The PDK used here is IHP SG13G2 with a modified .lib file: the timing, capacitance and power values were changed, while the .lef, .gds and wire RC files are unchanged. All results below are for the modified .lib, and differ from what the original PDK gives.

`src/rtl/counter_sequencer.sv`:
```
// counter_sequencer: run controller for a 6-bit slot counter; reloads it, issues prescaled ticks,
// counts 64-tick frames and flags any drift between issued ticks and the reported count.
module counter_sequencer #(
    parameter int PRESCALE_WIDTH = 8,
    parameter int FRAME_WIDTH = 8
) (
    input  logic                      clk,
    input  logic                      rst,
    input  logic                      start,
    input  logic                      stop,
    input  logic                      hold,
    input  logic [PRESCALE_WIDTH-1:0] prescale,
    input  logic [FRAME_WIDTH-1:0]    num_frames,
    input  logic [5:0]                current_count,
    output logic                      counter_rst,
    output logic                      clk_enable,
    output logic                      busy,
    output logic                      frame_done,
    output logic                      all_done,
    output logic [FRAME_WIDTH-1:0]    frames_completed,
    output logic                      sync_error
);
    typedef enum logic [1:0] {IDLE, ARM, RUN} state_t;
    state_t state_q, state_d;
    logic [PRESCALE_WIDTH-1:0] div_q, div_d, presc_q, presc_d;
    logic [FRAME_WIDTH-1:0] nfr_q, nfr_d, frames_q, frames_d;
    logic [5:0] idx_q, idx_d, exp_count;
    logic act_q, act_d, clk_en_q, clk_en_d, crst_q, crst_d, busy_q, busy_d;
    logic fd_q, fd_d, ad_q, ad_d, serr_q, serr_d, frame_end;

    always_comb begin
        exp_count = (idx_q == 6'd0) ? 6'd63 : idx_q - 6'd1;
        frame_end = clk_en_q && (idx_q == 6'd63);
        state_d = state_q;
        presc_d = presc_q;
        nfr_d = nfr_q;
        frames_d = frames_q;
        idx_d = idx_q + 6'(clk_en_q);
        serr_d = serr_q | (clk_en_q && (current_count != exp_count));
        fd_d = 1'b0;
        ad_d = 1'b0;
        case (state_q)
            IDLE: if (start && !stop) begin
                state_d = ARM;
                presc_d = prescale;
                nfr_d = num_frames;
                frames_d = '0;
                serr_d = 1'b0;
            end
            ARM: begin
                idx_d = '0;
                state_d = stop ? IDLE : RUN;
            end
            RUN: begin
                if (frame_end && !stop) begin
                    frames_d = (&frames_q) ? frames_q : frames_q + FRAME_WIDTH'(1);
                    fd_d = 1'b1;
                    ad_d = (nfr_q != '0) && (frames_d == nfr_q);
                end
                state_d = (stop || ad_d) ? IDLE : RUN;
            end
            default: state_d = IDLE;
        endcase
        // act_q marks whether the divider advanced this cycle; held cycles freeze it
        div_d = (state_q == ARM || clk_en_q) ? '0 : div_q + PRESCALE_WIDTH'(act_q);
        act_d = (state_d == RUN) && !hold;
        clk_en_d = act_d && (div_d == presc_q);
        crst_d = state_d == ARM;
        busy_d = state_d != IDLE;
    end

    always_ff @(posedge clk) begin
        if (rst) begin
            state_q <= IDLE;
            div_q <= '0;
            presc_q <= '0;
            nfr_q <= '0;
            frames_q <= '0;
            idx_q <= '0;
            act_q <= 1'b0;
            clk_en_q <= 1'b0;
            crst_q <= 1'b0;
            busy_q <= 1'b0;
            fd_q <= 1'b0;
            ad_q <= 1'b0;
            serr_q <= 1'b0;
        end else begin
            state_q <= state_d;
            div_q <= div_d;
            presc_q <= presc_d;
            nfr_q <= nfr_d;
            frames_q <= frames_d;
            idx_q <= idx_d;
            act_q <= act_d;
            clk_en_q <= clk_en_d;
            crst_q <= crst_d;
            busy_q <= busy_d;
            fd_q <= fd_d;
            ad_q <= ad_d;
            serr_q <= serr_d;
        end
    end

    assign counter_rst = crst_q;
    assign clk_enable = clk_en_q;
    assign busy = busy_q;
    assign frame_done = fd_q;
    assign all_done = ad_q;
    assign frames_completed = frames_q;
    assign sync_error = serr_q;
endmodule

```
`config.mk`:
```
export PLATFORM = ihp-sg13g2
export DESIGN_NAME = counter_sequencer
export DESIGN_NICKNAME = d
export VERILOG_FILES = /design/src/rtl/counter_sequencer.sv
export SDC_FILE = /design/constraint.sdc
export NUM_CORES = 1
export LEC_CHECK = 0
export BUFFER_PORTS_ARGS = -buffer_cell sg13g2_buf_4
export CAP_MARGIN = 20
export CORE_MARGIN = 20
export CORE_UTILIZATION = 58
export DETAILED_ROUTE_END_ITERATION = 8
export LIB_FILES = /design/modified/sg13g2_stdcell_typ_1p20V_25C.lib
export PLACE_DENSITY_LB_ADDON = 0.15
export SYNTH_ARGS = -nofsm -noshare
export SYNTH_HDL_FRONTEND = slang
export SYNTH_SLANG_ARGS = --single-unit
```
`constraint.sdc`:
```
create_clock -name clk -period 2.1 [get_ports clk]
set_input_delay 0.315 -clock clk [delete_from_list [all_inputs] [get_ports clk]]
set_output_delay 0.315 -clock clk [all_outputs]
set_load 0.02 [all_outputs]
```
`ihp-sg13g2_excerpts/config.mk`:
```
# From ihp-sg13g2/config.mk (excerpt)
# The design's config.mk overrides what is set with ?=.
export DONT_USE_CELLS += \
sg13g2_lgcp_1 \
sg13g2_sighold \
sg13g2_slgcp_1 \
sg13g2_dfrbp_2
export IO_PLACER_V ?= Metal2
export IO_PLACER_H ?= Metal3
export CORE_MARGIN ?= 17.5
export PLACE_DENSITY ?= 0.65
export MIN_ROUTING_LAYER    ?= Metal2
export MAX_ROUTING_LAYER    ?= Metal5
```
`ihp-sg13g2_excerpts/tech.lef`:
```
# From ihp-sg13g2/lef/sg13g2_tech.lef (excerpt)
LAYER Metal2
  TYPE ROUTING ;
  DIRECTION VERTICAL ;
  PITCH 0.48 ;
  WIDTH 0.20 ;
END Metal2
LAYER Metal3
  TYPE ROUTING ;
  DIRECTION HORIZONTAL ;
  PITCH 0.42 ;
  WIDTH 0.20 ;
END Metal3
LAYER Metal4
  TYPE ROUTING ;
  DIRECTION VERTICAL ;
  PITCH 0.48 ;
  WIDTH 0.20 ;
END Metal4
LAYER Metal5
  TYPE ROUTING ;
  DIRECTION HORIZONTAL ;
  PITCH 0.42 ;
  WIDTH 0.20 ;
END Metal5
# From ihp-sg13g2/lef/sg13g2_stdcell.lef (excerpt)
SITE CoreSite
  CLASS CORE ;
  SIZE 0.48 BY 3.78 ;
END CoreSite
```
`ihp-sg13g2_excerpts/setRC.tcl`:
```
# From ihp-sg13g2/setRC.tcl (excerpt)
# kohm/um and pF/um, for estimates until the routed wires are extracted.
set_layer_rc -layer Metal2 -resistance 2.53519E-03 -capacitance 1.69121E-04
set_layer_rc -layer Metal3 -resistance 1.54329E-03 -capacitance 1.82832E-04
set_layer_rc -layer Metal4 -resistance 6.31424E-04 -capacitance 1.66454E-04
set_layer_rc -layer Metal5 -resistance 6.84051E-04 -capacitance 8.57431E-05
set_wire_rc -signal -resistance 2.07259E-03 -capacitance 1.73072E-04
set_wire_rc -clock -resistance 2.48603E-03 -capacitance 1.44812E-04
```
`ihp-sg13g2_excerpts/modified/cells.lib`:
```
/* modified .lib (not the original values) */
/* An excerpt, not the whole library; the values are the modified ones that the flow read. It holds,
   for a selection of cell families, the type with the most instances after synthesis of the first
   run. Some cells of the worst setup path after layout of the first run are included. Delay tables
   are given for some arcs of that path, cut to the rows and columns near its slews and loads.
   Further tables are examples, with their first few index points only. Everything else is left out.
   */
/* /design/modified/sg13g2_stdcell_typ_1p20V_25C.lib (modified) */
library (sg13g2_stdcell_typ_1p20V_25C) {
  delay_model : table_lookup;
  capacitive_load_unit (1,pf);
  leakage_power_unit : "1pW";
  time_unit : "1ns";
  voltage_unit : "1V";
  nom_voltage : 1.2;
  power_lut_template (POWER_7x7ds1) {
    variable_1 : input_transition_time;
    variable_2 : total_output_net_capacitance;
  }
  lu_table_template (TIMING_DELAY_7x7ds1) {
    variable_1 : input_net_transition;
    variable_2 : total_output_net_capacitance;
  }
  power_lut_template (passive_POWER_7x1ds1) {
    variable_1 : input_transition_time;
  }
  cell (sg13g2_a21oi_1) {
    area : 9.072;
    cell_leakage_power : 80.1339;
    pin (Y) {
      direction : "output";
      function : "!((A1*A2)+B1)";
      max_capacitance : 0.3;
      timing () {
        related_pin : "A2";
        timing_sense : negative_unate;
        timing_type : combinational;
        cell_rise (TIMING_DELAY_7x7ds1) {
          index_1 ("0.0186, 0.0966, 0.174");
          index_2 ("0.001, 0.0234, 0.039");
          values ( \
            "0.0791215, 0.268489, 0.398589", \
            "0.119699, 0.316277, 0.44658", \
            "0.144196, 0.356365, 0.487922" \
          );
        }
      }
      internal_power () {
        related_pin : "B1";
        rise_power (POWER_7x7ds1) {
          index_1 ("0.0186, 0.0966, 0.174");
          index_2 ("0.001, 0.0234, 0.039");
          values ( \
            "0.00154335, 0.00185128, 0.00182287", \
            "0.00150244, 0.00168001, 0.00171306", \
            "0.00160842, 0.00162732, 0.00166827" \
          );
        }
      }
    }
    pin (A1) {
      direction : "input";
      capacitance : 0.0030742;
      rise_capacitance : 0.00304564;
      fall_capacitance : 0.00310276;
    }
    pin (A2) {
      direction : "input";
      capacitance : 0.00311048;
      rise_capacitance : 0.00315774;
      fall_capacitance : 0.00306322;
    }
    pin (B1) {
      direction : "input";
      capacitance : 0.00293586;
      rise_capacitance : 0.00300778;
      fall_capacitance : 0.00286395;
    }
  }
  cell (sg13g2_and2_1) {
    area : 9.072;
    cell_leakage_power : 104.584;
    pin (X) {
      direction : "output";
      function : "(A*B)";
      max_capacitance : 0.3;
    }
    pin (A) {
      direction : "input";
      capacitance : 0.00343246;
      rise_capacitance : 0.0034349;
      fall_capacitance : 0.00343;
    }
    pin (B) {
      direction : "input";
      capacitance : 0.00342376;
      rise_capacitance : 0.00349583;
      fall_capacitance : 0.0033517;
    }
  }
  cell (sg13g2_and4_1) {
    area : 14.5152;
    pin (X) {
      direction : "output";
      function : "(A*B*C*D)";
      max_capacitance : 0.3;
      timing () {
        related_pin : "D";
        timing_sense : positive_unate;
        timing_type : combinational;
        cell_rise (TIMING_DELAY_7x7ds1) {
          index_1 ("0.0966, 0.174, 0.3294");
          index_2 ("0.0234, 0.039");
          values ( \
            "0.265899, 0.314023", \
            "0.288767, 0.33688", \
            "0.325095, 0.374052" \
          );
        }
      }
    }
    pin (A) {
      direction : "input";
      capacitance : 0.00319919;
      rise_capacitance : 0.00318114;
      fall_capacitance : 0.00321724;
    }
    pin (B) {
      direction : "input";
      capacitance : 0.00336932;
      rise_capacitance : 0.00341585;
      fall_capacitance : 0.00332277;
    }
    pin (C) {
      direction : "input";
      capacitance : 0.00336311;
      rise_capacitance : 0.00342221;
      fall_capacitance : 0.003304;
    }
    pin (D) {
      direction : "input";
      capacitance : 0.00337385;
      rise_capacitance : 0.0034457;
      fall_capacitance : 0.00330199;
    }
  }
  cell (sg13g2_buf_1) {
    area : 7.2576;
    cell_leakage_power : 102.595;
    pin (X) {
      direction : "output";
      function : "A";
      max_capacitance : 0.3;
      timing () {
        related_pin : "A";
        timing_sense : positive_unate;
        timing_type : combinational;
        cell_rise (TIMING_DELAY_7x7ds1) {
          index_1 ("0.3294, 0.6408, 1.263");
          index_2 ("0.0234, 0.039, 0.0648, 0.108");
          values ( \
            "0.17838, 0.216644, 0.279661, 0.38529", \
            "0.219127, 0.257063, 0.320001, 0.425236", \
            "0.277351, 0.315219, 0.377654, 0.483032" \
          );
        }
      }
    }
    pin (A) {
      direction : "input";
      capacitance : 0.0027387;
      rise_capacitance : 0.0027742;
      fall_capacitance : 0.0027032;
    }
  }
  cell (sg13g2_dfrbpq_1) {
    area : 48.9888;
    cell_leakage_power : 617.724;
    pin (Q) {
      direction : "output";
      function : "IQ";
      max_capacitance : 0.3;
      timing () {
        related_pin : "CLK";
        timing_sense : non_unate;
        timing_type : rising_edge;
        cell_rise (TIMING_DELAY_7x7ds1) {
          index_1 ("0.0186, 0.0966");
          index_2 ("0.039, 0.0648, 0.108");
          values ( \
            "0.280764, 0.356947, 0.483661", \
            "0.321322, 0.397125, 0.523923" \
          );
        }
      }
    }
    pin (CLK) {
      direction : "input";
      capacitance : 0.00293586;
      rise_capacitance : 0.00314751;
      fall_capacitance : 0.00268893;
      internal_power () {
        rise_power (passive_POWER_7x1ds1) {
          index_1 ("0.0186, 0.0966");
          values ( \
            "0.010384, 0.0100209" \
          );
        }
      }
    }
    pin (D) {
      direction : "input";
      capacitance : 0.0015048;
      rise_capacitance : 0.0014941;
      fall_capacitance : 0.0015155;
    }
    pin (RESET_B) {
      direction : "input";
      capacitance : 0.00539186;
      rise_capacitance : 0.00540239;
      fall_capacitance : 0.00538308;
    }
    ff (IQ,IQN) {
      clear : "RESET_B'";
      clocked_on : "CLK";
      next_state : "D";
    }
  }
  cell (sg13g2_inv_1) {
    area : 5.4432;
    cell_leakage_power : 40.9521;
    pin (Y) {
      direction : "output";
      function : "!(A)";
      max_capacitance : 0.3;
      timing () {
        related_pin : "A";
        timing_sense : negative_unate;
        timing_type : combinational;
        cell_fall (TIMING_DELAY_7x7ds1) {
          index_1 ("0.0966, 0.174, 0.3294");
          index_2 ("0.001, 0.0234");
          values ( \
            "0.0563516, 0.167347", \
            "0.0715777, 0.215691", \
            "0.0908347, 0.288033" \
          );
        }
      }
    }
    pin (A) {
      direction : "input";
      capacitance : 0.00410045;
      rise_capacitance : 0.00417446;
      fall_capacitance : 0.00402647;
    }
  }
  cell (sg13g2_mux2_1) {
    area : 18.144;
    cell_leakage_power : 182.291;
    pin (X) {
      direction : "output";
      function : "(!S*A0)+(S*A1)";
      max_capacitance : 0.3;
      timing () {
        related_pin : "A0";
        timing_sense : positive_unate;
        timing_type : combinational;
        cell_rise (TIMING_DELAY_7x7ds1) {
          index_1 ("0.0186, 0.0966, 0.174");
          index_2 ("0.001, 0.0234");
          values ( \
            "0.0956479, 0.181146", \
            "0.138643, 0.224544", \
            "0.167901, 0.254883" \
          );
        }
      }
    }
    pin (A0) {
      direction : "input";
      capacitance : 0.00369813;
      rise_capacitance : 0.0037546;
      fall_capacitance : 0.00364165;
    }
    pin (A1) {
      direction : "input";
      capacitance : 0.00383653;
      rise_capacitance : 0.00389278;
      fall_capacitance : 0.00378029;
    }
    pin (S) {
      direction : "input";
      capacitance : 0.00671691;
      rise_capacitance : 0.00677846;
      fall_capacitance : 0.00665536;
    }
  }
  cell (sg13g2_nand2_1) {
    area : 7.2576;
    cell_leakage_power : 55.247;
    pin (Y) {
      direction : "output";
      function : "!(A*B)";
      max_capacitance : 0.3;
      internal_power () {
        related_pin : "B";
        rise_power (POWER_7x7ds1) {
          index_1 ("0.0186, 0.0966, 0.174");
          index_2 ("0.001, 0.0234");
          values ( \
            "0.00191815, 0.00206323", \
            "0.00176814, 0.00192937", \
            "0.00188254, 0.00186873" \
          );
        }
      }
    }
    pin (A) {
      direction : "input";
      capacitance : 0.00369399;
      rise_capacitance : 0.00374738;
      fall_capacitance : 0.0036406;
    }
    pin (B) {
      direction : "input";
      capacitance : 0.00381199;
      rise_capacitance : 0.00396292;
      fall_capacitance : 0.00366106;
    }
  }
  cell (sg13g2_nand4_1) {
    area : 10.8864;
    pin (Y) {
      direction : "output";
      function : "!(A*B*C*D)";
      max_capacitance : 0.3;
      timing () {
        related_pin : "C";
        timing_sense : negative_unate;
        timing_type : combinational;
        cell_fall (TIMING_DELAY_7x7ds1) {
          index_1 ("0.0966, 0.174, 0.3294");
          index_2 ("0.001, 0.0234, 0.039");
          values ( \
            "0.102743, 0.28136, 0.401825", \
            "0.120308, 0.306907, 0.428052", \
            "0.146252, 0.352791, 0.477805" \
          );
        }
      }
    }
    pin (A) {
      direction : "input";
      capacitance : 0.00367492;
      rise_capacitance : 0.00371516;
      fall_capacitance : 0.00363466;
    }
    pin (B) {
      direction : "input";
      capacitance : 0.00385324;
      rise_capacitance : 0.00397693;
      fall_capacitance : 0.00372952;
    }
    pin (C) {
      direction : "input";
      capacitance : 0.00387721;
      rise_capacitance : 0.00401718;
      fall_capacitance : 0.00373724;
    }
    pin (D) {
      direction : "input";
      capacitance : 0.00383916;
      rise_capacitance : 0.00399523;
      fall_capacitance : 0.0036831;
    }
  }
  cell (sg13g2_nor2_1) {
    area : 7.2576;
    cell_leakage_power : 87.8989;
    pin (Y) {
      direction : "output";
      function : "!(A+B)";
      max_capacitance : 0.3;
      timing () {
        related_pin : "B";
        timing_sense : negative_unate;
        timing_type : combinational;
        cell_fall (TIMING_DELAY_7x7ds1) {
          index_1 ("0.0186, 0.0966, 0.174, 0.3294");
          index_2 ("0.001, 0.0234");
          values ( \
            "0.0210612, 0.070791", \
            "0.0414686, 0.11499", \
            "0.0523619, 0.147991", \
            "0.0661144, 0.197337" \
          );
        }
      }
    }
    pin (A) {
      direction : "input";
      capacitance : 0.00301027;
      rise_capacitance : 0.00298206;
      fall_capacitance : 0.00303849;
    }
    pin (B) {
      direction : "input";
      capacitance : 0.00288987;
      rise_capacitance : 0.00296284;
      fall_capacitance : 0.00281689;
    }
  }
  cell (sg13g2_o21ai_1) {
    area : 9.072;
    cell_leakage_power : 105.111;
    pin (Y) {
      direction : "output";
      function : "!((A1+A2)*B1)";
      max_capacitance : 0.3;
      timing () {
        related_pin : "A2";
        timing_sense : negative_unate;
        timing_type : combinational;
        cell_rise (TIMING_DELAY_7x7ds1) {
          index_1 ("0.0186, 0.0966, 0.174, 0.3294");
          index_2 ("0.0234, 0.039");
          values ( \
            "0.1904, 0.284888", \
            "0.221753, 0.31655", \
            "0.25238, 0.347562", \
            "0.309313, 0.410105" \
          );
        }
      }
    }
    pin (A1) {
      direction : "input";
      capacitance : 0.00340527;
      rise_capacitance : 0.00349882;
      fall_capacitance : 0.00331171;
    }
    pin (A2) {
      direction : "input";
      capacitance : 0.00337401;
      rise_capacitance : 0.00356282;
      fall_capacitance : 0.0031852;
    }
    pin (B1) {
      direction : "input";
      capacitance : 0.00324173;
      rise_capacitance : 0.00333262;
      fall_capacitance : 0.00315084;
    }
  }
  cell (sg13g2_or2_1) {
    area : 9.072;
    cell_leakage_power : 124.087;
    pin (X) {
      direction : "output";
      function : "(A+B)";
      max_capacitance : 0.3;
      timing () {
        related_pin : "A";
        timing_sense : positive_unate;
        timing_type : combinational;
        cell_rise (TIMING_DELAY_7x7ds1) {
          index_1 ("0.0186, 0.0966");
          index_2 ("0.001, 0.0234");
          values ( \
            "0.0552394, 0.119894", \
            "0.0916598, 0.156827" \
          );
        }
      }
    }
    pin (A) {
      direction : "input";
      capacitance : 0.00360437;
      rise_capacitance : 0.00359058;
      fall_capacitance : 0.00361816;
    }
    pin (B) {
      direction : "input";
      capacitance : 0.0033538;
      rise_capacitance : 0.00342948;
      fall_capacitance : 0.00327809;
    }
  }
  cell (sg13g2_tiehi) {
    area : 7.2576;
    cell_leakage_power : 36.001;
    pin (L_HI) {
      direction : "output";
      function : "1";
    }
  }
  cell (sg13g2_xnor2_1) {
    area : 14.5152;
    cell_leakage_power : 183.081;
    pin (Y) {
      direction : "output";
      function : "!(A^B)";
      max_capacitance : 0.3;
      timing () {
        related_pin : "A";
        timing_sense : non_unate;
        timing_type : combinational;
        cell_rise (TIMING_DELAY_7x7ds1) {
          index_1 ("0.0186, 0.0966, 0.174");
          index_2 ("0.001, 0.0234");
          values ( \
            "0.0614676, 0.210649", \
            "0.0925897, 0.246999", \
            "0.111923, 0.278395" \
          );
        }
      }
    }
    pin (A) {
      direction : "input";
      capacitance : 0.00573423;
      rise_capacitance : 0.00576808;
      fall_capacitance : 0.00570037;
    }
    pin (B) {
      direction : "input";
      capacitance : 0.00519008;
      rise_capacitance : 0.0052118;
      fall_capacitance : 0.00516835;
    }
  }
}
```
(results with the modified .lib)
== Yosys cells after proc, flatten, opt, wreduce, memory -nomap -nowiden ==
Index checks and enable logic that the tools add are counted.

* Register bits after elaboration: 47
* Input bits: 27
* Output and inout port bits: 14
* Logic and storage cells: 65

* Add/sub/neg operators: 4
* Equality and inequality tests: 10
* Muxes and demuxes: 15
* Bitwise gates (word level): 2
* Reductions and logical operators: 21

{| class="wikitable"
|+ Operators with widths
! operator !! number
|-
| two-way mux 8 bit || 4
|-
| equality test 8 bit || 2
|-
| one-hot mux 8 bit (2 select lines) || 1
|-
| adder 8 x 1 -> 8 bit || 1
|-
| adder 8 x 1 -> 8 bit (second input constant) || 1
|-
| AND reduction 8 bit || 1
|-
| nonzero test 8 bit || 1
|-
| logical AND 1 bit || 7
|-
| adder 6 x 1 -> 6 bit || 1
|-
| equality test 6 bit (second input constant) || 1
|-
| zero test 6 bit || 1
|-
| two-way mux 2 bit || 3
|-
| two-way mux 6 bit || 1
|-
| inequality test 6 bit || 1
|-
| one-hot mux 2 bit (3 select lines) || 1
|-
| subtractor 6 x 1 -> 6 bit (second input constant) || 1
|-
| two-way mux 1 bit || 5
|-
| equality test 2 x 1 -> 1 bit (second input constant) || 2
|-
| equality test 2 bit (second input constant) || 2
|-
| inequality test 2 bit (second input constant) || 2
|-
| nonzero test 2 bit || 2
|-
| OR reduction 2 bit || 2
|-
| AND reduction 3 bit || 1
|-
| zero test 1 bit || 2
|-
| other kinds (5) || 6
|}

== Depth between registers and ports, before layout ==
Gate-level depths: netlist of the first run.

* Word-level depth: 12
* Gate-level depth with buffers: 8
* Mapped depth without buffers: 6

== Worst setup path after synthesis of the first run ==
No wires, ideal clock.

* Path kind: flip-flop to flip-flop
* Start: register frames_q[5] (netlist: frames_completed[5])
* End: register ad_q (netlist: all_done)
* Library setup time: 0.125 ns
* Arrival: 1.425 ns
* Required time: 1.975 ns
* Slack: 0.550 ns
* Stages on the path, launching flop included: 7
* Buffers on the path: 0
* Period minus slack after synthesis: 1.550 ns
* Cell sequence: dfrbpq_1 > nand4_1 > o21ai_1 > xor2_1 > or4_1 > nor4_2 > and2_1

* Word-level cells in the longest chain between the ends: 6
* Elaborated cells between the ends (all ways): 7
* Classes of those cells: add/sub (1); eq/ne (1); mux (3); reduce/logical (2)

{| class="wikitable"
|+ RTL lines
! what !! RTL line !! text
|-
| start, declared || 26 || <nowiki>logic [FRAME_WIDTH-1:0] nfr_q, nfr_d, frames_q, frames_d;</nowiki>
|-
| start signal, assigned || 92 || <nowiki>frames_q <= frames_d;</nowiki>
|-
| adder 8 x 1 -> 8 bit or AND reduction 8 bit (tied branches) || 56 || <nowiki>frames_d = (&frames_q) ? frames_q : frames_q + FRAME_WIDTH'(1);</nowiki>
|-
| two-way mux 8 bit (*) || 56 ||
|-
| equality test 8 bit (*) || 58 || <nowiki>ad_d = (nfr_q != '0) && (frames_d == nfr_q);</nowiki>
|-
| logical AND 1 bit (*) || 58 ||
|-
| two-way mux 1 bit (*) || 55 || <nowiki>if (frame_end && !stop) begin</nowiki>
|-
| two-way mux 1 bit (*) || 42 || <nowiki>case (state_q)</nowiki>
|-
| end signal, assigned || 85 || <nowiki>ad_q <= 1'b0;</nowiki>
|-
| end signal, assigned || 99 || <nowiki>ad_q <= ad_d;</nowiki>
|-
| end, declared || 29 || <nowiki>logic fd_q, fd_d, ad_q, ad_d, serr_q, serr_d, frame_end;</nowiki>
|}

Mark *: on every way between the ends. The rest lies on a longest branch, timed or not. The select of a mux whose other input is x is not followed.
A chain may end at the register's enable or synchronous reset.

== Worst setup path after layout of the first run ==
* Start: register idx_q[1]
* End: register frames_q[0] (netlist: frames_completed[0])

* Word-level cells in the longest chain between the ends: 5

{| class="wikitable"
|+ RTL lines
! what !! RTL line !! text
|-
| start, declared || 27 || <nowiki>logic [5:0] idx_q, idx_d, exp_count;</nowiki>
|-
| start signal, assigned || 93 || <nowiki>idx_q <= idx_d;</nowiki>
|-
| equality test 6 bit || 33 || <nowiki>frame_end = clk_en_q && (idx_q == 6'd63);</nowiki>
|-
| logical AND 1 bit || 33 ||
|-
| logical AND 1 bit || 55 ||
|-
| inequality test 2 bit (no source line) || -- ||
|-
| AND reduction 3 bit (no source line) || -- ||
|}

No other way between the ends.

== The excerpt's cells in the synthesized netlist of the first run ==
{| class="wikitable"
|+ Instances and area
! library cell !! number !! total area (µm²)
|-
| nand2_1 || 47 || 341.1
|-
| dfrbpq_1 || 46 || 2253.5
|-
| a21oi_1 || 35 || 317.5
|-
| nor2_1 || 22 || 159.7
|-
| inv_1 || 21 || 114.3
|-
| xnor2_1 || 16 || 232.2
|-
| o21ai_1 || 16 || 145.2
|-
| and2_1 || 10 || 90.7
|-
| nand4_1 || 9 || 98.0
|-
| buf_1 || 8 || 58.1
|-
| or2_1 || 7 || 63.5
|-
| and4_1 || 6 || 87.1
|-
| mux2_1 || 5 || 90.7
|-
| tiehi || 1 || 7.3
|-
| types not in the excerpt (19) || 103 || 1260.9
|-
| all cells || 352 || 5319.7
|}

== Cell delays on the worst setup path of the routed design of the first run ==
Loads are pin plus wire capacitance. Wire resistance can move a delay away from a plain table lookup.

* Path kind: flip-flop to flip-flop
* Launch clock arrival: 0.2005 ns

{| class="wikitable"
|+ Arc by arc
! library cell !! timing arc !! edge in and out !! input wire delay (ns) !! input transition (ns) !! load (pF) !! cell delay (ns)
|-
| dfrbpq_1 || CLK -> Q || rise -> rise || 0.0000 || 0.0406 || 0.0426 || 0.3025
|-
| and4_1 || D -> X || rise -> rise || 0.0003 || 0.1878 || 0.0277 || 0.3051
|-
| nand4_1 || C -> Y || rise -> fall || 0.0003 || 0.1380 || 0.0093 || 0.1798
|-
| o21ai_1 || A2 -> Y || fall -> rise || 0.0001 || 0.1478 || 0.0367 || 0.3223
|-
| buf_1 || A -> X || rise -> rise || 0.0009 || 0.3379 || 0.0390 || 0.2173
|-
| inv_1 || A -> Y || rise -> fall || 0.0004 || 0.1453 || 0.0090 || 0.1127
|-
| a21oi_1 || A2 -> Y || fall -> rise || 0.0001 || 0.0792 || 0.0053 || 0.1479
|-
| nor2_1 || B -> Y || rise -> fall || 0.0000 || 0.1048 || 0.0021 || 0.0464
|}

* Arrival: 1.8365 ns
* Required time: 2.1810 ns
* Slack: 0.3445 ns

(results with the modified .lib)
==> reports/results.txt, run 1 <==
Initial DRT Pass Iterations: 4
Setup Skew: 0.00358 ns
Total GRT Usage: 7.40%
Least-Margin Pin Slew: 0.384 ns
Setup WS pre-CTS: 0.384 ns
antenna violations before repair: 0
number of fill cells: 421
WL/cell: 20.8 µm
CP Class: flip-flop to flip-flop
Int Power: 1.32 mW
Vias/cell: 5.61
GRT Metal3 Usage: 12.2%
number of global-route vias before repair: 2645
top post-synthesis cells by count: nand2_1 (47), dfrbpq_1 (46), a21oi_1 (35)
final hold violation count: 0
Max H-tree Level: 3
share of the synthesized area in the top cell type: 42.4%
CTS Buf Count: 9
setup repair bufs after CTS: 0
R2R depth: 7
nets: 483
hold_buf cts: 0
cell taking the most area after synthesis: dfrbpq_1
Post-CTS Resized: 0
GP Congestion: 0.514
relative slew slack: 84.7%
CTS tree: done
Total Routed Length: 9.48 mm
antenna cell count: 0
VDD IR max: 2.32 mV
DRC viols: 0
Power Density: 252 nW/µm²
status: finished, final reports clean
Seq/Total Area, Yosys: 42.4%
final total power: 1.60 mW
Tap Cells: 0
Cell Area, Synth: 5320 µm²
switch share: 17.8%
clock power share: 20.9%
Seq pwr share: 71.6%
Area growth syn-to-layout: 19.1%
synth warn: 1
Critical Path Source Type: flip-flop
Final HPWL DP: 7.75 mm
RSZ-0062 raised after global routing: no
chip width: 136 µm
routing usage on Metal4: 0%
Compound-Gate Fraction of Synth Area: 12.1%
global routing usage on Metal2: 18.1%
initial core utilization: 61.4%
GR Overflow Total: 0
max-fanout violation count: 0
setup slack, reg-to-reg: 0.34 ns
Crit. Startpoint: idx_q[1]$_SDFF_PP0_
final worst-path cycle share: 83.6%
Highest Clock Rate: 570 MHz
CTS max path bufs: 2
pin count of the biggest net entering global routing: 9
post-layout instance count excluding filler cells: 456
final worst path period need: 1.76 ns
Cells after Synth: 352
worst skew pair latency: 0.20 ns
#FFs+latches synth: 46
Distinct cells, synth: 33
largest family of logic cells by synthesized area: simple AND/OR/NAND/NOR gates
Max Cap Violations: 0
Die ar.: 18400 µm²
simple-gate area share of the yosys netlist: 30.1%
CP required: 2.18 ns
Reg-to-Reg Start: idx_q[1]$_SDFF_PP0_
DR iter-0 viols: 149
worst min-delay path class: input port to flip-flop
XOR/XNOR Fraction of Synth Area: 7.37%
CTS Root Cell: buf_4
Total Neg Setup Slack: 0 ns
P_leak: 136 nW
vias: 2556
# clock sinks: 46
Core ar.: 8670 µm²
CP Capture Type: flip-flop
Area after DPL: 6190 µm²
IO buf count: 40
end of the critical path: frames_completed[0]$_SDFFE_PP0P_
max-slew violation count: 0
Synth area leaders: dfrbpq_1 (42%), nand2_1 (6.4%), a21oi_1 (6.0%)
# rows: 24
cell area after layout: 6340 µm²
die height: 136 µm
# IOs: 41
most numerous cell in the Yosys netlist: nand2_1
mux share of post-synthesis cell area: 1.71%
share of layout cells above drive strength 1: 12.7%
final setup margin: 0.345 ns
Sw Pwr: 0.285 mW
CP arrival: 1.84 ns
reg-to-reg endpoint: frames_completed[0]$_SDFFE_PP0P_
Primary FF master, synth: dfrbpq_1
CP max FO: 8
global-route wire length before repair: 15.5 mm
syn avg cell area: 15.1 µm²
clk slew on worst S/H paths: 0.04 ns
placed cells: 445
setup violators final: 0
Routed Antenna Nets: 0
Most Used Layer, Global Route: Metal2
Logic pwr share: 7.5%
==> metrics by stage <==
step / hold WS (ns) / utilization [%]
global route: 0.240 / 73.1
floorplan: 0.323 / -
CTS: 0.246 / 73.1
global placement: 0.335 / 71.4
detailed placement: 0.340 / 71.4
finish: 0.253 / 73.1
==> metal layers <==
metal / wire (µm) / up-vias / part of all wire [%]
Metal4: 198 / 0 / 2.1
Metal3: 4380 / 29 / 46
Metal2: 4910 / 1107 / 52
Metal1: - / 1420 / -
Metal5: 0 / - / 0
==> area by class of cell <==
| class | instances | area (µm²) | area share [%] |
|---|---|---|---|
| Multi-Input combinational cell | 268 | 2730 | 43.1 |
| Sequential cell | 46 | 2250 | 35.6 |
| Timing Repair Buffer | 64 | 755 | 11.9 |
| Tie cell | 46 | 334 | 5.27 |
| Clock buffer | 11 | 149 | 2.35 |
| Inverter | 21 | 114 | 1.80 |
==> how the worst min path moves through the flow <==
stage,slack [ns],depth (start not counted),startpoint,endpoint
detailed placement,0.34,2,presc_q[6]$_SDFFE_PP0P_,presc_q[6]$_SDFFE_PP0P_
global route,0.24,2,rst,div_q[1]$_SDFF_PP0_
CTS,0.25,2,rst,div_q[1]$_SDFF_PP0_
floorplan,0.32,2,presc_q[6]$_SDFFE_PP0P_,presc_q[6]$_SDFFE_PP0P_
global placement,0.34,2,presc_q[6]$_SDFFE_PP0P_,presc_q[6]$_SDFFE_PP0P_
finish,0.25,2,rst,div_q[1]$_SDFF_PP0_
==> worst max-delay path, cell delays in order (launching register included) <==
cell and delay [ns]:
dfrbpq_1 0.30, and4_1 0.31, nand4_1 0.18, o21ai_1 0.32, buf_1 0.22, inv_1 0.11
a21oi_1 0.15, nor2_1 0.05
==> placed cells by master, fill, tap and decap left out, drive strengths merged <==
cell type	n
buf	75
nand2	47
dfrbpq	46
tiehi	46
a21oi	35
nor2	24
inv	21
o21ai	16
xnor2	16
nand3	12
nor3	12
nand2b	11
xor2	11
nor4	11
and2	10
nand4	9
nor2b	9
a221oi	7
or2	7
and4	6
or4	5
mux2	5
and3	5
a22oi	4
a21o	3
nand3b	2
or3	1
==> power by group through the flow <==
stage	logic (mW)	clock network [mW]	registers, mW
2_1_floorplan	0.0742	0	1.16
3_3_place_gp	0.116	0	1.16
3_5_place_dp	0.118	0	1.16
4_1_cts	0.119	0.346	1.14
5_1_grt	0.134	0.375	1.14
6_report	0.120	0.335	1.14
==> flip-flops by register name, summed over array words and instances, names as in the netlist <==
name,cells
presc_q,8
clk_enable,1
busy,1
sync_error,1
state_q,1
nfr_q,8
frame_done,1
idx_q,6
counter_rst,1
act_q,1
div_q,8
frames_completed,8
all_done,1
==> kinds of logic after synthesis <==
group                     after synthesis
xor gates and xnor gates               27
DFF                                    46
and+or+nand+nor                       171
AOI/OAI and AO/OA                      65
other                                   1
muxes                                   5
buffers and inverters                  37
No activity file was read; power rests on OpenSTA's default activity.
==> inputs of run 2 (changes only) <==
--- a/config.mk
+++ b/config.mk
@@ -5,10 +5,11 @@
 export SDC_FILE = /design/constraint.sdc
 export NUM_CORES = 1
 export LEC_CHECK = 0
+export ABC_AREA = 1
 export BUFFER_PORTS_ARGS = -buffer_cell sg13g2_buf_4
 export CAP_MARGIN = 20
 export CORE_MARGIN = 20
-export CORE_UTILIZATION = 58
+export CORE_UTILIZATION = 52
 export DETAILED_ROUTE_END_ITERATION = 8
 export LIB_FILES = /design/modified/sg13g2_stdcell_typ_1p20V_25C.lib
 export PLACE_DENSITY_LB_ADDON = 0.15
==> constraint.sdc (replaced) <==
create_clock -name clk -period 1.5 [get_ports clk]
set_input_delay 0.225 -clock clk [delete_from_list [all_inputs] [get_ports clk]]
set_output_delay 0.225 -clock clk [all_outputs]
set_load 0.02 [all_outputs]
(results with the modified .lib)
==> run 2 against run 1 <==
  * Via count is 6.8% lower
  * Critical path depth is 6 higher
  * Critical endpoint is now state_q[1]$_SDFF_PP0_
  * Synthesized area is 12% lower
  * Flip-flop and latch count stayed put
  * Critical path type unchanged
  * Clock power is 54% higher
  * Worst hold slack worse by 0.099 ns
  * Synthesized cell count is 7.7% lower
  * Sequential power is 42% higher
  * First-iteration DRC count is 3.4% lower
  * Design area is 0.54% higher
  * Global-route usage is 0.27 points lower
  * Cell count is 6.1% higher
==> reports/results.txt, run 2 <==
Util after Layout: 74.6% (was 73.1%)
synth warn: 1 (unchanged)
post-layout instance count excluding filler cells: 484 (was 456)
relative slew slack: 91.6% (was 84.7%)
P_leak: 135 nW (was 136 nW)
final hold violation count: 0 (unchanged)
CP max FO: 5 (was 8)
Seq/Total Area, Yosys: 48.3% (was 42.4%)
Cell Area, Synth: 4660 µm² (was 5320 µm²)
Primary FF master, synth: dfrbpq_1 (unchanged)
cell area after layout: 6370 µm² (was 6340 µm²)
WL/cell: 18.5 µm (was 20.8 µm)
Reg-to-Reg Start: frames_completed[0]$_SDFFE_PP0P_ (was idx_q[1]$_SDFF_PP0_)
Setup WS pre-CTS: -0.0805 ns (was 0.384 ns)
syn avg cell area: 14.3 µm² (was 15.1 µm²)
GR Overflow Total: 0 (unchanged)
initial core utilization: 54.6% (was 61.4%)
chip width: 135 µm (was 136 µm)
CTS max path bufs: 2 (unchanged)
CP Capture Type: flip-flop (unchanged)
CP required: 1.58 ns (was 2.18 ns)
Initial DRT Pass Iterations: 4 (unchanged)
most frequent cells in the layout: buf_1 (59), buf_4 (50), tiehi (46), o21ai_1 (41), dfrbpq_1 (41) (was buf_4 (49), nand2_1 (47), dfrbpq_1 (46), tiehi (46), a21oi_1 (35))
Area after DPL: 5760 µm² (was 6190 µm²)
reg-to-reg endpoint: state_q[1]$_SDFF_PP0_ (was frames_completed[0]$_SDFFE_PP0P_)
Core ar.: 8530 µm² (was 8670 µm²)
clk slew on worst S/H paths: 0.04 ns (about the same)
die height: 135 µm (was 136 µm)
Final HPWL DP: 6.80 mm (was 7.75 mm)
Int Power: 1.92 mW (was 1.32 mW)
# IOs: 41 (unchanged)
most numerous cell in the Yosys netlist: nor2_1 (was nand2_1)
global-route wire length before repair: 14.5 mm (was 15.5 mm)
Highest Clock Rate: 669 MHz (was 570 MHz)
Hold Startpoint: rst (unchanged)
CP Class: flip-flop to flip-flop (unchanged)
Power Density: 377 nW/µm² (was 252 nW/µm²)
Cells after Synth: 325 (was 352)
# rows: 24 (unchanged)
Hold Path Cell Cnt: 2 (unchanged)
Total Neg Setup Slack: 0 ns (unchanged)
max-slew violation count: 0 (unchanged)
Max Cap Violations: 0 (unchanged)
clock power share: 21.5% (was 20.9%)
placed cells: 435 (was 445)
#FFs+latches synth: 46 (unchanged)
setup slack, reg-to-reg: 0.005 ns (was 0.34 ns)
status: finished, final reports clean (unchanged)
GP Congestion: 0.503 (was 0.514)
Routed Antenna Nets: 0 (unchanged)
nets: 506 (was 483)
pin count of the biggest net entering global routing: 9 (unchanged)
Sw Pwr: 0.478 mW (was 0.285 mW)
share of layout cells above drive strength 1: 26.7% (was 12.7%)
most common cell after layout, fill and taps aside: buf_1 (was buf_4)
Area growth syn-to-layout: 36.6% (was 19.1%)
Tap Cells: 0 (unchanged)
top post-synthesis cells by count: nor2_1 (48), dfrbpq_1 (46), inv_1 (43), nand2_1 (43), o21ai_1 (41) (was nand2_1 (47), dfrbpq_1 (46), a21oi_1 (35))
Seq pwr share: 67.5% (was 71.6%)
Setup Skew: 0.00756 ns (was 0.00358 ns)
setup violators final: 0 (unchanged)
CTS Root Cell: buf_4 (unchanged)
final total power: 2.40 mW (was 1.60 mW)
final worst-path cycle share: 99.7% (was 83.6%)
Critical Path Source Type: flip-flop (unchanged)
Total Routed Length: 8.96 mm (was 9.48 mm)
DR iter-0 viols: 144 (was 149)
Distinct cells, synth: 28 (was 33)
Min-Delay Endpoint: frames_completed[0]$_SDFFE_PP0P_ (was div_q[1]$_SDFF_PP0_)
DRC viols: 0 (unchanged)
Total GRT Usage: 7.13% (was 7.40%)
IO buf count: 40 (unchanged)
worst skew pair latency: 0.21 ns (was 0.20 ns)
Die ar.: 18100 µm² (was 18400 µm²)
R2R depth: 13 (was 7)
CTS tree: done (unchanged)
RSZ-0062 raised after global routing: yes (was no)
Max H-tree Level: 3 (unchanged)
Vias/cell: 4.92 (was 5.61)
hold slack: 0.154 ns (was 0.253 ns)
vias: 2382 (was 2556)
CTS Buf Count: 9 (unchanged)
Synth area leaders: dfrbpq_1 (48%), o21ai_1 (8.0%), nor2_1 (7.5%) (was dfrbpq_1 (42%), nand2_1 (6.4%), a21oi_1 (6.0%))
worst min-delay path class: input port to flip-flop (unchanged)
# clock sinks: 46 (unchanged)
antenna violations before repair: 0 (unchanged)
share of the synthesized area in the top cell type: 48.3% (was 42.4%)
final worst path period need: 1.49 ns (was 1.76 ns)
Least-Margin Pin Slew: 0.211 ns (was 0.384 ns)
VDD IR max: 6.59 mV (was 2.32 mV)
antenna cell count: 0 (unchanged)
hold_buf cts: 0 (unchanged)
Logic pwr share: 11.0% (was 7.5%)
final setup margin: 0.00516 ns (was 0.345 ns)
switch share: 19.9% (was 17.8%)
number of global-route vias before repair: 2406 (was 2645)
CP arrival: 1.57 ns (was 1.84 ns)
cell taking the most area after synthesis: dfrbpq_1 (unchanged)
max-fanout violation count: 0 (unchanged)
[run 2: cell types whose count changed after synthesis, moves of 8 or more]
cell,before,now
o21ai_1,16,41
and2_1,10,1
a21oi_1,35,7
nor2_1,22,48
inv_1,21,43
nor3_1,12,20
[run 2: repair_timing]
item                                    CTS  global route
hold endpoints to repair                  0             0
pin swaps                                10            22
cloned                                    0             0
setup buffers                            16            18
endpoints found under the setup margin    4            12
gates resized for setup                   6            39
[run 2: how the worst max path moves through the flow]
stage	endpoint	startpoint	slack [ns]	cells past startpoint
after floorplan	busy$_SDFF_PP0_	clk_enable$_SDFF_PP0_	0.02	15
after global placement	state_q[1]$_SDFF_PP0_	frames_completed[2]$_SDFFE_PP0P_	0.02	14
after detailed placement	state_q[1]$_SDFF_PP0_	frames_completed[1]$_SDFFE_PP0P_	-0.08	12
after CTS	state_q[1]$_SDFF_PP0_	frames_completed[2]$_SDFFE_PP0P_	-0.04	12
after global routing	frames_completed[5]$_SDFFE_PP0P_	frames_completed[1]$_SDFFE_PP0P_	-0.09	13
final	state_q[1]$_SDFF_PP0_	frames_completed[0]$_SDFFE_PP0P_	0.005	13
[run 2: cell type report]
cell class	instances	area (µm²)
clock buffer	16	185
fill	412	2160
inverter	46	267
multi-input combinational	226	2220
sequential	46	2260
tie	46	334
timing repair buffer	104	1100
[run 2: kinds of logic (layout without fill, tap and decap cells)]
family	count (synthesis)	in the layout	share of synthesized area, %
buf+inv	52	166	7.04
other cells	1	46	0.156
simple gates	157	157	28.6
xor+xnor	21	21	6.54
compound gates	48	48	9.34
flops	46	46	48.3
[run 2: power groups by stage]
| stage | Sequential, mW | Combinational [mW] | Clock [mW] |
|---|---|---|---|
| finish | 1.62 | 0.264 | 0.516 |
| global route | 1.62 | 0.296 | 0.571 |
| CTS | 1.62 | 0.237 | 0.527 |
| detailed placement | 1.64 | 0.227 | 0 |
| global placement | 1.64 | 0.222 | 0 |
| floorplan | 1.65 | 0.123 | 0 |
[run 2: worst max-delay path, stage by stage (launching register included)]
cell and delay (ns):
dfrbpq_2 0.22, nand2_2 0.07, nor3_2 0.11, nand3_1 0.14
nor3_2 0.13, buf_2 0.13, o21ai_1 0.10, nand2_2 0.05
nor2_2 0.04, nand2_2 0.03, nor2_2 0.03, o21ai_1 0.11
nand3_1 0.14, inv_1 0.07
[run 2: metal layers]
layer / wire (µm) / part of all wire [%] / global-route usage, % / vias to the layer above
Metal3: 3830 / 43 / 11.0 / 55
Metal5: 0 / 0 / 0 / -
Metal1: - / - / - / 1338
Metal2: 4850 / 54 / 18.5 / 989
Metal4: 284 / 3.2 / 0 / 0
==> inputs of run 3 (changes only) <==
==> constraint.sdc (replaced) <==
create_clock -name clk -period 1.5 [get_ports clk]
set_input_delay 0.225 -clock clk [delete_from_list [all_inputs] [get_ports clk]]
set_output_delay 0.225 -clock clk [all_outputs]
set_load 0.05 [all_outputs]
(results with the modified .lib)
==> run 3 against run 2 <==
  * The run now ends with negative setup slack unresolved
  * Register-to-register slack lost 0.10 ns
  * Via count down 0.59%
  * Utilization decreased by 2.0 points
  * Clock skew fell by 0.0025 ns
  * Critical path depth did not move
  * Clock-buffer cell count did not move
  * Combinational power about the same
  * Flip-flop and latch count did not move
  * Cell count fell by 2.5%
  * Global-route usage down 0.33 points
  * Clock power down 2%
  * Largest cell class unchanged
  * Largest power group unchanged
  * Highest routed layer unchanged
==> reports/results.txt, run 3 (same netlist as run 2, synthesis figures left out) <==
Sw Pwr: 0.478 mW (about the same)
Area after DPL: 5750 µm² (was 5760 µm²)
CP arrival: 1.67 ns (was 1.57 ns)
CP max FO: 5 (unchanged)
share of layout cells above drive strength 1: 23.5% (was 26.7%)
final setup margin: -0.0955 ns (was 0.00516 ns)
clk slew on worst S/H paths: 0.04 ns (about the same)
VDD IR max: 4.47 mV (was 6.59 mV)
worst min-delay path class: input port to flip-flop (unchanged)
CP required: 1.58 ns (about the same)
IO buf count: 40 (unchanged)
GP Congestion: 0.505 (was 0.503)
GR Overflow Total: 0 (unchanged)
nets: 494 (was 506)
number of global-route vias before repair: 2402 (was 2406)
Max H-tree Level: 3 (unchanged)
Initial DRT Pass Iterations: 4 (unchanged)
antenna violations before repair: 0 (unchanged)
Highest Clock Rate: 627 MHz (was 669 MHz)
relative slew slack: 89.2% (was 91.6%)
CTS Root Cell: buf_4 (unchanged)
worst skew pair latency: 0.20 ns (was 0.21 ns)
# clock sinks: 46 (unchanged)
status: finished with violations (was finished, final reports clean)
CTS tree: done (unchanged)
Seq pwr share: 67.8% (was 67.5%)
Die ar.: 18100 µm² (unchanged)
Total GRT Usage: 6.80% (was 7.13%)
CTS max path bufs: 2 (unchanged)
Util after Layout: 72.7% (was 74.6%)
number of fill cells: 433 (was 412)
Int Power: 1.92 mW (about the same)
DRC viols: 0 (unchanged)
antenna cell count: 0 (unchanged)
max-fanout violation count: 0 (unchanged)
final worst path period need: 1.60 ns (was 1.49 ns)
Total Routed Length: 8.84 mm (was 8.96 mm)
switch share: 20.0% (was 19.9%)
max-slew violation count: 0 (unchanged)
Max Cap Violations: 0 (unchanged)
# rows: 24 (unchanged)
die height: 135 µm (unchanged)
Critical Path Source Type: flip-flop (unchanged)
Vias/cell: 5.02 (was 4.92)
initial core utilization: 54.6% (unchanged)
Least-Margin Pin Slew: 0.271 ns (was 0.211 ns)
vias: 2368 (was 2382)
CP Class: flip-flop to flip-flop (unchanged)
global-route wire length before repair: 13.9 mm (was 14.5 mm)
most frequent cells in the layout: buf_4 (49), tiehi (46), buf_1 (45), inv_1 (42) (was buf_1 (59), buf_4 (50), tiehi (46), o21ai_1 (41), dfrbpq_1 (41))
P_leak: 136 nW (was 135 nW)
final total power: 2.39 mW (was 2.40 mW)
clock power share: 21.1% (was 21.5%)
Area growth syn-to-layout: 33.0% (was 36.6%)
most common cell after layout, fill and taps aside: buf_4 (was buf_1)
setup violators final: 5 (was 0)
Routed Antenna Nets: 0 (unchanged)
final hold violation count: 0 (unchanged)
Power Density: 386 nW/µm² (was 377 nW/µm²)
# IOs: 41 (unchanged)
cell area after layout: 6200 µm² (was 6370 µm²)
final worst-path cycle share: 106% (was 99.7%)
Logic pwr share: 11.1% (was 11.0%)
failing checks: negative setup slack
RSZ-0062 raised after global routing: yes (unchanged)
WL/cell: 18.7 µm (was 18.5 µm)
chip width: 135 µm (unchanged)
CTS Buf Count: 9 (unchanged)
CP Capture Type: flip-flop (unchanged)
Final HPWL DP: 6.80 mm (about the same)
Core ar.: 8530 µm² (unchanged)
Tap Cells: 0 (unchanged)
pin count of the biggest net entering global routing: 9 (unchanged)
Setup WS pre-CTS: -0.0277 ns (was -0.0805 ns)
DR iter-0 viols: 133 (was 144)
Setup Skew: 0.00503 ns (was 0.00756 ns)
==> run 3: cell types whose count changed in the layout (fill, tap and decap cells not counted), sizes merged <==
cell and change:
buf -12
==> run 3: power by group through the flow <==
stage,registers [mW],clock network (mW),logic [mW]
floorplan,1.67,0,0.123
global placement,1.64,0,0.238
detailed placement,1.64,0,0.240
CTS,1.62,0.520,0.246
global route,1.62,0.561,0.295
finish,1.62,0.506,0.266
==> run 3: routing by layer <==
layer,track usage (%),part of all wire [%],vias up,routed length [µm]
Metal1,-,-,1314,-
Metal2,17.1,52,996,4590
Metal3,10.9,44,58,3910
Metal4,0,3.8,0,340
Metal5,0,0,-,0
==> run 3: worst paths after layout <==
check	from	to	slack, ns	cells after the start
max	frames_completed[2]$_SDFFE_PP0P_	busy$_SDFF_PP0_	-0.1	13
min	rst	frames_completed[0]$_SDFFE_PP0P_	0.16	2
max reg2reg	frames_completed[2]$_SDFFE_PP0P_	busy$_SDFF_PP0_	-0.1	13
min reg2reg	presc_q[4]$_SDFFE_PP0P_	presc_q[4]$_SDFFE_PP0P_	0.31	2
==> run 3: through the flow <==
stage	std cells	TNS (ns)	hold slack [ns]
after floorplan	370	-0.0203	0.285
after global placement	434	0	0.300
after detailed placement	434	-0.0675	0.306
after CTS	460	0	0.152
after global routing	472	-0.977	0.150
final	472	-0.384	0.160
==> run 3: area by class of cell <==
cell class	instances	area [µm²]	share of cell area, %
flip-flops and latches	46	2260	36.5
multi-input cells	226	2160	34.9
repair buffers	92	994	16.0
tie cells	46	334	5.38
inverters	46	261	4.21
clock buffers	16	185	2.98
==> run 3: worst max-delay path: stages, from the launching register on <==
cell and delay [ns]:
dfrbpq_2 0.24, nand3_1 0.14, nor3_2 0.15, buf_2 0.11
nand4_1 0.18, buf_1 0.12, nand3_1 0.06, nand2_1 0.09
nor2_2 0.07, nand2_2 0.05, nor2_2 0.05, o21ai_1 0.08
nand3_1 0.07, nand2_1 0.05
==> run 3: timing repair <==
item                                    4_1_cts  5_1_grt
setup buffers                                10       12
pin swaps                                     6       18
resized for setup                             6       24
hold buffers                                  0        0
endpoints found under the setup margin        4       12
